**src/rtl/hw_stack.sv**
```systemverilog
// LIFO stack with zero-latency top-of-stack read and sticky overflow/underflow flags.
// Define HW_STACK_OVERWRITE_EN to let a push into a full stack overwrite the oldest entry.
module hw_stack #(
    parameter int DATA_W = 16,
    parameter int DEPTH  = 8,
    localparam int PTR_W = $clog2(DEPTH)
) (
    input  logic              clk,
    input  logic              reset_n,
    input  logic              push_en,
    input  logic              pop_en,
    input  logic [DATA_W-1:0] push_data,
    input  logic              err_clr,
    output logic [DATA_W-1:0] top_data,
    output logic              stack_full,
    output logic              stack_empty,
    output logic [PTR_W:0]    count,
    output logic              overflow,
    output logic              underflow
);

    localparam logic [PTR_W-1:0] PTR_ONE  = PTR_W'(1);
    localparam logic [PTR_W:0]   CNT_ONE  = (PTR_W+1)'(1);
    localparam logic [PTR_W:0]   CNT_FULL = (PTR_W+1)'(DEPTH);

    logic [DATA_W-1:0] mem_q [DEPTH];
    logic [PTR_W-1:0]  wp_q, wp_d;
    logic [PTR_W:0]    count_q, count_d;
    logic              ovf_q, ovf_d;
    logic              udf_q, udf_d;
    logic              we_s;
    logic [PTR_W-1:0]  waddr_s;
    logic              full_s, empty_s;

    assign full_s  = (count_q == CNT_FULL);
    assign empty_s = (count_q == {(PTR_W+1){1'b0}});

    // Next-state decode for pointer, count, sticky flags and the storage write port.
    always_comb begin
        wp_d    = wp_q;
        count_d = count_q;
        ovf_d   = ovf_q;
        udf_d   = udf_q;
        we_s    = 1'b0;
        waddr_s = wp_q;
        if (err_clr) begin
            ovf_d = 1'b0;
            udf_d = 1'b0;
        end else begin
            ovf_d = ovf_q;
            udf_d = udf_q;
        end
        case ({push_en, pop_en})
            2'b10: begin
                if (!full_s) begin
                    we_s    = 1'b1;
                    wp_d    = wp_q + PTR_ONE;
                    count_d = count_q + CNT_ONE;
                end else begin
                    ovf_d = 1'b1;
`ifdef HW_STACK_OVERWRITE_EN
                    // Circular overwrite: the oldest slot is exactly the one at wp.
                    we_s = 1'b1;
                    wp_d = wp_q + PTR_ONE;
`endif
                end
            end
            2'b01: begin
                if (!empty_s) begin
                    wp_d    = wp_q - PTR_ONE;
                    count_d = count_q - CNT_ONE;
                end else begin
                    udf_d = 1'b1;
                end
            end
            2'b11: begin
                if (!empty_s) begin
                    we_s    = 1'b1;
                    waddr_s = wp_q - PTR_ONE;
                end else begin
                    we_s    = 1'b1;
                    wp_d    = wp_q + PTR_ONE;
                    count_d = count_q + CNT_ONE;
                end
            end
            default: begin
                we_s = 1'b0;
            end
        endcase
    end

    // Control state registers.
    always_ff @(posedge clk or negedge reset_n) begin
        if (!reset_n) begin
            wp_q    <= {PTR_W{1'b0}};
            count_q <= {(PTR_W+1){1'b0}};
            ovf_q   <= 1'b0;
            udf_q   <= 1'b0;
        end else begin
            wp_q    <= wp_d;
            count_q <= count_d;
            ovf_q   <= ovf_d;
            udf_q   <= udf_d;
        end
    end

    // Storage array; intentionally not reset.
    always_ff @(posedge clk) begin
        if (we_s) begin
            mem_q[waddr_s] <= push_data;
        end
    end

    assign top_data    = empty_s ? {DATA_W{1'b0}} : mem_q[wp_q - PTR_ONE];
    assign stack_full  = full_s;
    assign stack_empty = empty_s;
    assign count       = count_q;
    assign overflow    = ovf_q;
    assign underflow   = udf_q;

endmodule

```
**config.mk**
```make
export PLATFORM = ihp-sg13g2
export DESIGN_NAME = hw_stack
export DESIGN_NICKNAME = d
export VERILOG_FILES = /design/src/rtl/hw_stack.sv
export SDC_FILE = /design/constraint.sdc
export NUM_CORES = 1
export LEC_CHECK = 0
export BUFFER_PORTS_ARGS = -buffer_cell sg13g2_buf_4
export CAP_MARGIN = 0
export CORE_MARGIN = 18
export CORE_UTILIZATION = 34
export DETAILED_ROUTE_END_ITERATION = 6
export RECOVER_POWER = 50
export SLEW_MARGIN = 10
export SYNTH_ARGS = -nofsm -noshare
export SYNTH_HDL_FRONTEND = slang
export SYNTH_SLANG_ARGS = --single-unit
```
**constraint.sdc**
```tcl
create_clock -name clk -period 1.2 [get_ports clk]
set_input_delay 0.18 -clock clk [delete_from_list [all_inputs] [get_ports clk]]
set_output_delay 0.18 -clock clk [all_outputs]
set_load 0.01 [all_outputs]
```
**Word level (Yosys, flattened, before mapping)**

Memory sizes are Yosys's and may differ from the RTL's.
Index checks and enable logic that the tools add are counted.

- $add $sub $neg: 4
- Equality and inequality tests: 7
- Muxes and demuxes: 20
- Reduce and logical (&&, ||, !) cells: 4

Operator list:

| kind | number |
|---|---|
| 16-bit 2-to-1 mux | 1 |
| 3-bit 2-to-1 mux | 4 |
| 4-bit 2-to-1 mux | 3 |
| 4-bit one-hot mux with 3 select lines | 1 |
| 1-bit 2-to-1 mux | 9 |
| 3-bit one-hot mux with 3 select lines | 1 |
| 2-bit inequality test (second input constant) | 3 |
| 4-bit by 1-bit adder with 4-bit output (second input constant) | 1 |
| 2-bit == test (second input constant) | 2 |
| 4-bit == test (second input constant) | 1 |
| 4-bit zero test | 1 |
| 4-bit AND reduction | 1 |
| 4-bit by 1-bit subtractor with 4-bit output (second input constant) | 1 |
| 3-bit by 1-bit adder with 3-bit output (second input constant) | 1 |
| 3-bit AND reduction | 1 |
| 3-bit nonzero test | 1 |
| 3-bit by 1-bit subtractor with 3-bit output (second input constant) | 1 |
| 2-bit by 1-bit == test with 1-bit output (second input constant) | 1 |
| 1-bit one-hot mux with 2 select lines | 1 |

- Register bits after elaboration: 9
- Bits in writable memories: 128
- Output and inout port bits: 24
- Memories kept: 1

Memories:

| memory | words | width | rd ports | clocked after Yosys merged registers in | write ports | line | source |
|---|---|---|---|---|---|---|---|
| mem_q | 8 | 16 | 1 | 0 | 1 | 26 | `logic [DATA_W-1:0] mem_q [DEPTH];` |

**Longest topological paths before layout**

Gate-level depths: netlist of the first run.

- Word-level depth: 5
- Depth in mapped cells: 10

**Least setup slack after synthesis of the first run**

No wires, ideal clock.

- Path type: register to register
- Start: register count_q[0] (netlist: count[0])
- End: memory mem_q[1][10]
- Arrival time: 1.185 ns
- Required time: 1.078 ns
- Setup slack: -0.107 ns
- Stages on the path, launching flop included: 11
- Buffers on the path: 4
- Path through: dfrbpq_1 buf_8 or4_1 buf_4 inv_8 nor2_2 mux2_1 and2_1 buf_8 buf_16 mux2_1

- Cells in the longest elaborated chain, start to end: 5
- Elaborated cells on any way between the ends: 8
- Those cells by class: 1 x eq/ne; 6 x mux; 1 x reduce/logical

RTL lines:

| item | line | source |
|---|---|---|
| start: declaration | 28 | `logic [PTR_W:0] count_q, count_d;` |
| start signal: assignment | 96 | `count_q <= {(PTR_W+1){1'b0}};` |
| start signal: assignment | 101 | `count_q <= count_d;` |
| 4-bit == test | 35 | `assign full_s = (count_q == CNT_FULL);` |
| 1-bit 2-to-1 mux | 55 | `if (!full_s) begin` |
| 1-bit one-hot mux with 2 select lines | 53 | `case ({push_en, pop_en})` |
| 1-bit 2-to-1 mux | 109 | `if (we_s) begin` |
| 1-bit 2-to-1 mux (implied by the code) | 110 | `mem_q[waddr_s] <= push_data;` |
| end: declaration | 26 |  |

Several ways; a longest one is shown, not always the timed one.

**Final worst setup path of the first run**

- Start: register wp_q[0]
- End: output top_data[13]

- Cells in the longest elaborated chain, start to end: 3

RTL lines:

| item | line | source |
|---|---|---|
| start: declaration | 27 | `logic [PTR_W-1:0] wp_q, wp_d;` |
| start signal: assignment | 95 | `wp_q <= {PTR_W{1'b0}};` |
| start signal: assignment | 100 | `wp_q <= wp_d;` |
| 3-bit by 1-bit subtractor with 3-bit output | 114 | `assign top_data = empty_s ? {DATA_W{1'b0}} : mem_q[wp_q - PTR_ONE];` |
| memory 8 x 16 bit | -- |  |
| 16-bit 2-to-1 mux | 114 |  |
| end: declaration | 14 | `output logic [DATA_W-1:0] top_data,` |

No other way between the ends.

==> run metrics, run 1 <==
Hold Crit Class=in -> reg; clock buffer depth=3; GR Overflow Total=0; fin area=between 15,000 and 20,000 sq um; Max Clock Freq=roughly 0.64 GHz; Slew HR=91.6%; Avg WL per Cell=roughly 30 um; Residual DRC=0; multi-input logic area=around 4800 sq um; IO Port Bufs=44; Synth Warn #=1; worst path required time=1.02 ns; max-slew violation count=0; clock root buffer master=buf_8; worst-path maximum fanout=7; DRT antenna net count=0; TritonCTS Buffers=49; first-pass GRT wire length=about 35,000 um; core area=about 35,000 sq um; CTS HTree Levels=5; Comb power frac=35.2%; routed vias=around 4.5k; Net Sw Frac=between 20% and 30%; Starting DRT DRC Count=~190; routed wl Metal4=489 um; Total Power Consumption=24,200 uW; TritonCTS clock tree=built; CP arrival=1.38 ns; setup_tns=-21.53 ns; WS Path Type=reg -> out; drt pass-1 iters=4; Final Hold Fails=0; Rows=between 40 and 50; ys flop type=dfrbpq_1; Antenna Diode Count=0; clk sinks=137; endpoint type of the worst setup path=primary output; WL Metal2=12,400 um; most common cell after layout, fill and taps aside=mux2_1; RSZ-0062 raised after global routing=yes; final worst slack=-0.365 ns; HPWL Detailed=around 16,000 um; Clock Power Share=23.2%; status=finished, violations left; most frequent cells in the layout=135 x mux2_1, 131 x dfrbpq_1, 128 x tiehi; max-fanout violation count=1; proportion of layout cells with a drive suffix above 1=26.8%; starting density of the core=34.8%; Setup Skew=a little over 0.009 ns; failing checks=max-fanout violations, negative setup slack; max layer used=Metal4; Yosys top cell by area=dfrbpq_1; register area share after synthesis=between 50 and 60%; gr usage total=around 6%; post-route minimum period=between 1.5 and 2 ns; Mapped Area=12,100 sq um; die height=225 um; Seq cells post-synth=between 100 and 150; unique cell type count in the Yosys netlist=34; # setup viols final=approximately 150; tap cell count=0; Leakage=~1.3 uW; placed instance area=13,900 sq um; Area growth, synth to finish=37.4%; top-level I/O count=45; final WL=23,100 um; DIE WIDTH=around 220 um; Max Cap Viol=0; P per Cell Area=~1500 nW/um^2; # nets final=798; vias in the first global route=between 4k and 5k; Reg power frac=between 40% and 50%; ranking of synthesized cells by area=dfrbpq_1 55%, mux2_1 20%, mux4_1 8.2%; Mapped Cells=490; Least-Margin Pin Slew=~0.21 ns; Final Cycle Share=130%; FILL cells=1,859; startpoint type of the worst setup path=flop; GPL Wtd Cong=between 0.4 and 0.5; Worst-path clk slew=0.03 ns; post-synth top area share=between 50% and 60%; pin count of the biggest net entering global routing=17; sw power=5580 uW; register area=6720 sq um; Routed Metal3 length=10,200 um; synthesized area per cell=roughly 25 sq um; via/cell ratio=around 5.7; antenna violations before repair=0; full die area=just over 50,000 sq um; worst skew pair latency=around 0.37 ns; Pint=between 15,000 and 20,000 uW; peak supply drop=a little over 0.03 V; worst hold slack=between 0.03 and 0.04 ns
-- area by class of cell --
type	count	share of cell area (%)
timing repair buffer	165	15.7
clock inverter	9	0.294
inverter	10	0.414
clock buffer	49	9.03
multi-input combinational	286	28.6
sequential	137	40.4
tie	128	5.58
-- Yosys cell counts, types with 2 or more instances --
cell type / number
and3_1: 3
nand2_1: 15
a22oi_1: 18
buf_4: 9
buf_8: 11
or2_1: 2
and2_1: 7
inv_1: 9
mux2_1: 135
xnor2_1: 4
dfrbpq_1: 137
nand3b_1: 3
nor2_1: 17
nand3_1: 3
a21oi_1: 19
buf_1: 26
buf_2: 9
nand2b_1: 7
o21ai_1: 10
a21o_1: 2
mux4_1: 26
nor3_1: 2
nor2b_1: 5
-- power by group through the flow --
stage                     Clock (uW)  Combinational, uW  Sequential, uW
after CTS                       5670               8170           10100
after detailed placement           0               6820           10100
after global placement             0               6740           10000
final                           5630               8530           10100
after global routing            5900               9130           10300
after floorplan                    0               4760            9790
-- cell families (layout without fill, tap and decap cells) --
group	Yosys count	after routing	synth area share (%)
muxes	161	161	28.4
DFF	137	137	55.4
and+or+nand+nor	70	70	5.13
buffers and inverters	66	233	6.37
AOI/OAI and AO/OA	50	50	4.11
xor gates and xnor gates	5	5	0.599
other	1	128	0.0599
-- flip-flops by register name, indices dropped and copies added (netlist names) --
name,cells
mem_q,128
count,4
wp_q,3
overflow,1
underflow,1
-- per-layer routing --
metal | vias to the layer above | global-route usage, %
Metal2 | 2014 | 15.1
Metal1 | 2352 | -
Metal3 | 90 | 10.0
Metal5 | - | 0
Metal4 | 0 | 0.0518
-- final timing paths --
check,depth (start not counted),slack (ns),start,endpoint
worst max-delay path,7,-0.36,wp_q[0],top_data[13]
worst min-delay path,2,0.03,push_data[14],mem_q[7][14]
worst max register to register,9,-0.17,count[0],mem_q[1][10]
worst min register to register,2,0.30,underflow,underflow
max in group asynchronous,3,0.53,reset_n,count[0]
min in group asynchronous,2,0.39,reset_n,underflow
-- stage by stage --
step	util, %	instances	worst slack, ns
6_report	47.8	784	-0.365
5_1_grt	47.8	784	-0.461
2_1_floorplan	-	617	-0.0894
3_5_place_dp	40.0	691	-0.153
4_1_cts	47.0	770	-0.369
3_3_place_gp	40.0	691	-0.171
-- what timing repair did --
item / CTS / global route
hold buffers: 2 / 0
setup buffers: 19 / 17
resized for setup: 100 / 28
endpoints found under the setup margin: 146 / 150
gates cloned: 0 / 0
pin swaps: 27 / 22
hold endpoints to repair: 3 / 0
-- critical path, cell delays in order (launching register included) --
cell,delay [ns]
dfrbpq_2,0.19
buf_8,0.09
buf_1,0.08
buf_4,0.12
mux4_1,0.25
a22oi_1,0.13
inv_1,0.08
buf_8,0.08
(Power assumes the default switching activity.)
==> inputs of run 2 (changes only) <==
--- a/config.mk
+++ b/config.mk
@@ -6,7 +6,7 @@
 export NUM_CORES = 1
 export LEC_CHECK = 0
 export BUFFER_PORTS_ARGS = -buffer_cell sg13g2_buf_4
-export CAP_MARGIN = 0
+export CAP_MARGIN = 25
 export CORE_MARGIN = 18
 export CORE_UTILIZATION = 34
 export DETAILED_ROUTE_END_ITERATION = 6
==> constraint.sdc (replaced) <==
create_clock -name clk -period 1.2 [get_ports clk]
set_input_delay 0.18 -clock clk [delete_from_list [all_inputs] [get_ports clk]]
set_output_delay 0.18 -clock clk [all_outputs]
set_load 0.1 [all_outputs]
==> run 2 against run 1 <==
The run still ends with max-fanout violations, negative setup slack unresolved. Hold slack worse by 0.0018 ns. Via count is 3.6% lower. Final cell count is 2.4% lower. Routed wire length decreased by 3.9%. Critical endpoint is now top_data[1].
==> run metrics, run 2 (synthesis gave the netlist of run 1 again) <==
status=finished, violations left (unchanged); failing checks=max-fanout violations, negative setup slack (unchanged); Final Cycle Share=129% (was 130%); gr usage total=5.99% (was 6.16%); Max Clock Freq=0.647 GHz (was 0.639 GHz); worst path required time=1.02 ns (about the same); via/cell ratio=5.61 (was 5.68); CTS HTree Levels=5 (unchanged); DIE WIDTH=225 um (unchanged); tap cell count=0 (unchanged); clock root buffer master=buf_8 (unchanged); DRT antenna net count=0 (unchanged); setup_tns=-31.45 ns (was -21.53 ns); Leakage=1.30 uW (about the same); worst skew pair latency=0.37 ns (about the same); routed vias=4,295 (was 4,456); FILL cells=1,883 (was 1,859); WS Path Type=reg -> out (unchanged); IO Port Bufs=44 (unchanged); TritonCTS Buffers=49 (unchanged); core area=34,900 sq um (unchanged); startpoint type of the worst setup path=flop (unchanged); Setup Skew=0.00674 ns (was 0.00922 ns); Slowest cell on crit path=dfrbpq_2 (was mux4_1); P per Cell Area=1610 nW/um^2 (was 1460 nW/um^2); peak supply drop=0.0127 V (was 0.0307 V); HPWL Detailed=16,100 um (was 16,200 um); vias in the first global route=4,865 (was 4,832); Antenna Diode Count=0 (unchanged); full die area=50,600 sq um (unchanged); RSZ-0062 raised after global routing=yes (unchanged); antenna violations before repair=0 (unchanged); max-fanout violation count=1 (unchanged); GR Overflow Total=0 (unchanged); max-slew violation count=0 (unchanged); TritonCTS clock tree=built (unchanged); first-pass GRT wire length=34,700 um (was 35,500 um); Max Cap Viol=0 (unchanged); worst hold slack=0.0324 ns (was 0.0342 ns); CP arrival=1.37 ns (was 1.38 ns); die height=225 um (unchanged); most frequent cells in the layout=135 x mux2_1, 131 x dfrbpq_1, 128 x tiehi (unchanged); GPL Wtd Cong=0.484 (was 0.486); Avg WL per Cell=29.1 um (was 29.5 um); Final Hold Fails=0 (unchanged); # nets final=778 (was 798); Least-Margin Pin Slew=0.214 ns (was 0.210 ns); Slew HR=91.5% (was 91.6%); Area growth, synth to finish=37.8% (was 37.4%); Starting DRT DRC Count=204 (was 186); post-route minimum period=1.55 ns (was 1.56 ns); Residual DRC=0 (unchanged); Largest register FFs=128 (unchanged); # setup viols final=150 (was 149); final WL=22,200 um (was 23,100 um); starting density of the core=34.8% (unchanged); Rows=49 (unchanged); Hold Crit Class=in -> reg (unchanged); most common cell after layout, fill and taps aside=mux2_1 (unchanged); worst-path maximum fanout=7 (unchanged); Reg with most FFs=mem_q (unchanged); final worst slack=-0.346 ns (was -0.365 ns); worst path cell trace=buf_2, buf_8, mux4_1, a22oi_1, inv_4, buf_8 (was buf_8, buf_1, buf_4, mux4_1, a22oi_1, inv_1, buf_8); drt pass-1 iters=6 (was 4); endpoint type of the worst setup path=primary output (unchanged); proportion of layout cells with a drive suffix above 1=26.9% (was 26.8%); most used cell along the critical path=buf_8 (unchanged); Worst-path clk slew=0.03 ns (about the same); slowest stage delay, CP=0.23 ns (was 0.25 ns); pin count of the biggest net entering global routing=17 (unchanged); top-level I/O count=45 (unchanged); dpl ws=-0.154 ns (was -0.153 ns); clk sinks=137 (unchanged); clock buffer depth=3 (unchanged)
==> run 2: changes by cell type in the layout (fill, tap and decap cells not counted), moves of 2 or more <==
cell	previous run	this run
buf_4	39	28
buf_2	22	12
buf_1	47	39
inv_4	0	7
inv_1	17	11
buf_8	80	85
buf_16	24	28
a21oi_1	7	5
a21oi_2	12	14
nand2_1	10	12
nand2_2	5	3
==> run 2: power breakdown <==
part	switching (uW)	internal [uW]
combinational	5220	5920
sequential	811	9280
clock	1660	3980
total	7690	19200
==> run 2: final cells by class <==
class	count	area (sq um)	area share (%)
tie	128	929	5.56
multi-input combinational	286	4780	28.6
timing repair buffer	145	2610	15.6
sequential	137	6720	40.2
clock buffer	50	1510	9.05
clock inverter	9	49.0	0.293
inverter	10	105	0.630
==> run 2: worst paths after layout <==
| check | slack [ns] | depth (start not counted) | from | end |
|---|---|---|---|---|
| min in group asynchronous | 0.39 | 2 | reset_n | underflow |
| max in group asynchronous | 0.53 | 3 | reset_n | count[3] |
| worst max register to register | -0.30 | 10 | count[0] | mem_q[2][12] |
| worst min-delay path | 0.03 | 2 | push_data[5] | mem_q[1][5] |
| worst max-delay path | -0.35 | 6 | wp_q[0] | top_data[1] |
| worst min register to register | 0.31 | 1 | mem_q[1][5] | mem_q[1][5] |
==> run 2: layer usage <==
metal / track usage (%) / wire [um]
Metal5: 0 / 0
Metal4: 0 / 319
Metal3: 9.71 / 9870
Metal2: 14.8 / 12000
==> run 2: timing repair <==
action | 4_1_cts | 5_1_grt
setup buffers | 11 | 3
pin swaps | 19 | 5
gates resized for setup | 104 | 13
hold endpoints to repair | 2 | 3
hold buffers | 1 | 2
endpoints found under the setup margin | 147 | 150
==> run 2: worst max-delay path: cells and delay by family, from the launching register on <==
kind / cells / cell delay (ns)
muxes: 1 / 0.23
DFF: 1 / 0.23
buffers and inverters: 4 / 0.38
AOI/OAI and AO/OA: 1 / 0.15
==> run 2: through the flow <==
| step | area (sq um) | instances | power [uW] | utilization (%) |
|---|---|---|---|---|
| floorplan | 13300 | 617 | 16900 | - |
| global placement | 14100 | 689 | 19100 | 40.3 |
| detailed placement | 14100 | 689 | 19300 | 40.3 |
| CTS | 16600 | 760 | 26900 | 47.6 |
| global route | 16700 | 765 | 27900 | 47.9 |
| finish | 16700 | 765 | 26900 | 47.9 |
==> inputs of run 3 (changes only) <==
--- a/config.mk
+++ b/config.mk
@@ -10,7 +10,7 @@
 export CORE_MARGIN = 18
 export CORE_UTILIZATION = 34
 export DETAILED_ROUTE_END_ITERATION = 6
-export RECOVER_POWER = 50
+export RECOVER_POWER = 25
 export SLEW_MARGIN = 10
 export SYNTH_ARGS = -nofsm -noshare
 export SYNTH_HDL_FRONTEND = slang
==> run 3 against run 2 <==
The flow still finishes with violations (max-fanout violations, negative setup slack). Highest routed layer unchanged. Register-to-register slack better by 0.09 ns. Largest cell class unchanged. Worst setup slack unchanged. Fmax is the same.
==> run metrics, run 3 (synthesis gave the netlist of run 1 again) <==
DRT antenna net count=0 (unchanged); Slew HR=91.5% (unchanged); worst skew pair latency=0.37 ns (about the same); # nets final=778 (unchanged); max-fanout violation count=1 (unchanged); antenna violations before repair=0 (unchanged); slowest stage delay, CP=0.23 ns (about the same); IO Port Bufs=44 (unchanged); Hold Crit Class=in -> reg (unchanged); RSZ-0062 raised after global routing=yes (unchanged); Leakage=1.30 uW (about the same); Max Clock Freq=0.647 GHz (unchanged); TritonCTS clock tree=built (unchanged); Reg2Reg Depth=9 (was 10); GR Overflow Total=0 (unchanged); post-route minimum period=1.55 ns (unchanged); Final Cycle Share=129% (unchanged); WL Metal2=12,000 um (about the same); worst-path maximum fanout=7 (unchanged); startpoint type of the worst setup path=flop (unchanged); routed vias=4,295 (unchanged); Routed Metal3 length=9870 um (about the same); Rows=49 (unchanged); clk sinks=137 (unchanged); max-slew violation count=0 (unchanged); most used cell along the critical path=buf_8 (unchanged); Largest register FFs=128 (unchanged); peak supply drop=0.0127 V (unchanged); # setup viols final=147 (was 150); Final Hold Fails=0 (unchanged); proportion of layout cells with a drive suffix above 1=27.1% (was 26.9%); endpoint type of the worst setup path=primary output (unchanged); worst path required time=1.02 ns (about the same); full die area=50,600 sq um (unchanged); worst path cell trace=buf_2, buf_8, mux4_1, a22oi_1, inv_4, buf_8 (unchanged); die height=225 um (unchanged); Residual DRC=0 (unchanged); HPWL Detailed=16,100 um (unchanged); hold path cells=2 (unchanged); core area=34,900 sq um (unchanged); clock buffer depth=3 (unchanged); final WL=22,200 um (about the same); clock root buffer master=buf_8 (unchanged); Worst-path clk slew=0.03 ns (about the same); Max Cap Viol=0 (unchanged); TritonCTS Buffers=49 (unchanged); CTS HTree Levels=5 (unchanged); CP arrival=1.37 ns (about the same); Slowest cell on crit path=dfrbpq_2 (unchanged); Avg WL per Cell=29.1 um (about the same); P per Cell Area=1610 nW/um^2 (about the same); FILL cells=1,883 (unchanged); gr usage total=5.99% (unchanged); starting density of the core=34.8% (unchanged); final worst slack=-0.346 ns (unchanged); drt pass-1 iters=6 (unchanged); vias in the first global route=4,865 (unchanged); placed instance area=14,100 sq um (unchanged); pin count of the biggest net entering global routing=17 (unchanged); most frequent cells in the layout=135 x mux2_1, 131 x dfrbpq_1, 128 x tiehi (unchanged); Least-Margin Pin Slew=0.214 ns (unchanged); max layer used=Metal4 (unchanged); most common cell after layout, fill and taps aside=mux2_1 (unchanged); top-level I/O count=45 (unchanged); WS Path Type=reg -> out (unchanged); Antenna Diode Count=0 (unchanged); via/cell ratio=5.61 (unchanged); Reg with most FFs=mem_q (unchanged); dpl ws=-0.154 ns (unchanged); DIE WIDTH=225 um (unchanged); Setup Skew=0.00674 ns (unchanged); tap cell count=0 (unchanged); first-pass GRT wire length=34,700 um (unchanged); GPL Wtd Cong=0.484 (unchanged); Area growth, synth to finish=37.9% (was 37.8%); status=finished, violations left (unchanged); fin area=16,700 sq um (about the same); Starting DRT DRC Count=201 (was 204); routed wl Metal4=319 um (unchanged); failing checks=max-fanout violations, negative setup slack (unchanged)
## run 3: worst max-delay path, delay by kind of cell (launching register included)
kind | cells | cell delay (ns)
mux | 1 | 0.23
compound gates | 1 | 0.15
flops | 1 | 0.23
buf+inv | 4 | 0.38
## run 3: layout make-up
cell class,count,area (sq um),share of cell area [%]
clock buffer,50,1510,9.04
clock inverter,9,49.0,0.293
inverter,10,105,0.629
multi-input combinational,286,4780,28.6
sequential,137,6720,40.2
tie,128,929,5.55
timing repair buffer,145,2630,15.7
## run 3: path summary, 6_finish.rpt
check                             startpoint           end  slack [ns]
worst min-delay path            push_data[5]   mem_q[1][5]        0.03
worst max-delay path                 wp_q[0]   top_data[1]       -0.35
max in group asynchronous            reset_n      count[3]        0.53
worst max register to register      count[0]  mem_q[1][14]       -0.21
min in group asynchronous            reset_n     underflow        0.39
worst min register to register   mem_q[1][5]   mem_q[1][5]        0.31
## run 3: where the power goes
group | switching, uW | internal, uW | total, uW
logic | 5220 | 5940 | 11200
registers | 811 | 9280 | 10100
clock network | 1660 | 3980 | 5640
## run 3: metrics by stage
| stage | instances | hold slack (ns) | TNS, ns | utilization [%] | total power (uW) |
|---|---|---|---|---|---|
| after floorplan | 617 | 0.277 | -22.19 | - | 16900 |
| after global placement | 689 | 0.289 | -10.21 | 40.3 | 19100 |
| after detailed placement | 689 | 0.307 | -12.96 | 40.3 | 19300 |
| after CTS | 760 | 0.00215 | -19.30 | 47.6 | 26900 |
| after global routing | 765 | 0.00289 | -34.91 | 48.0 | 28000 |
| final | 765 | 0.0324 | -23.90 | 48.0 | 26900 |
## run 3: per-layer routing
layer,up-vias,global-route usage (%)
Metal3,44,9.71
Metal5,-,0
Metal2,1946,14.8
Metal4,0,0
Metal1,2305,-
## run 3: repair_timing
action / in CTS / in global routing
hold buffers: 1 / 2
pin swaps: 19 / 5
endpoints found under the hold margin: 2 / 3
gates resized for setup: 104 / 13
setup endpoints to repair: 147 / 150
setup buffers: 11 / 3
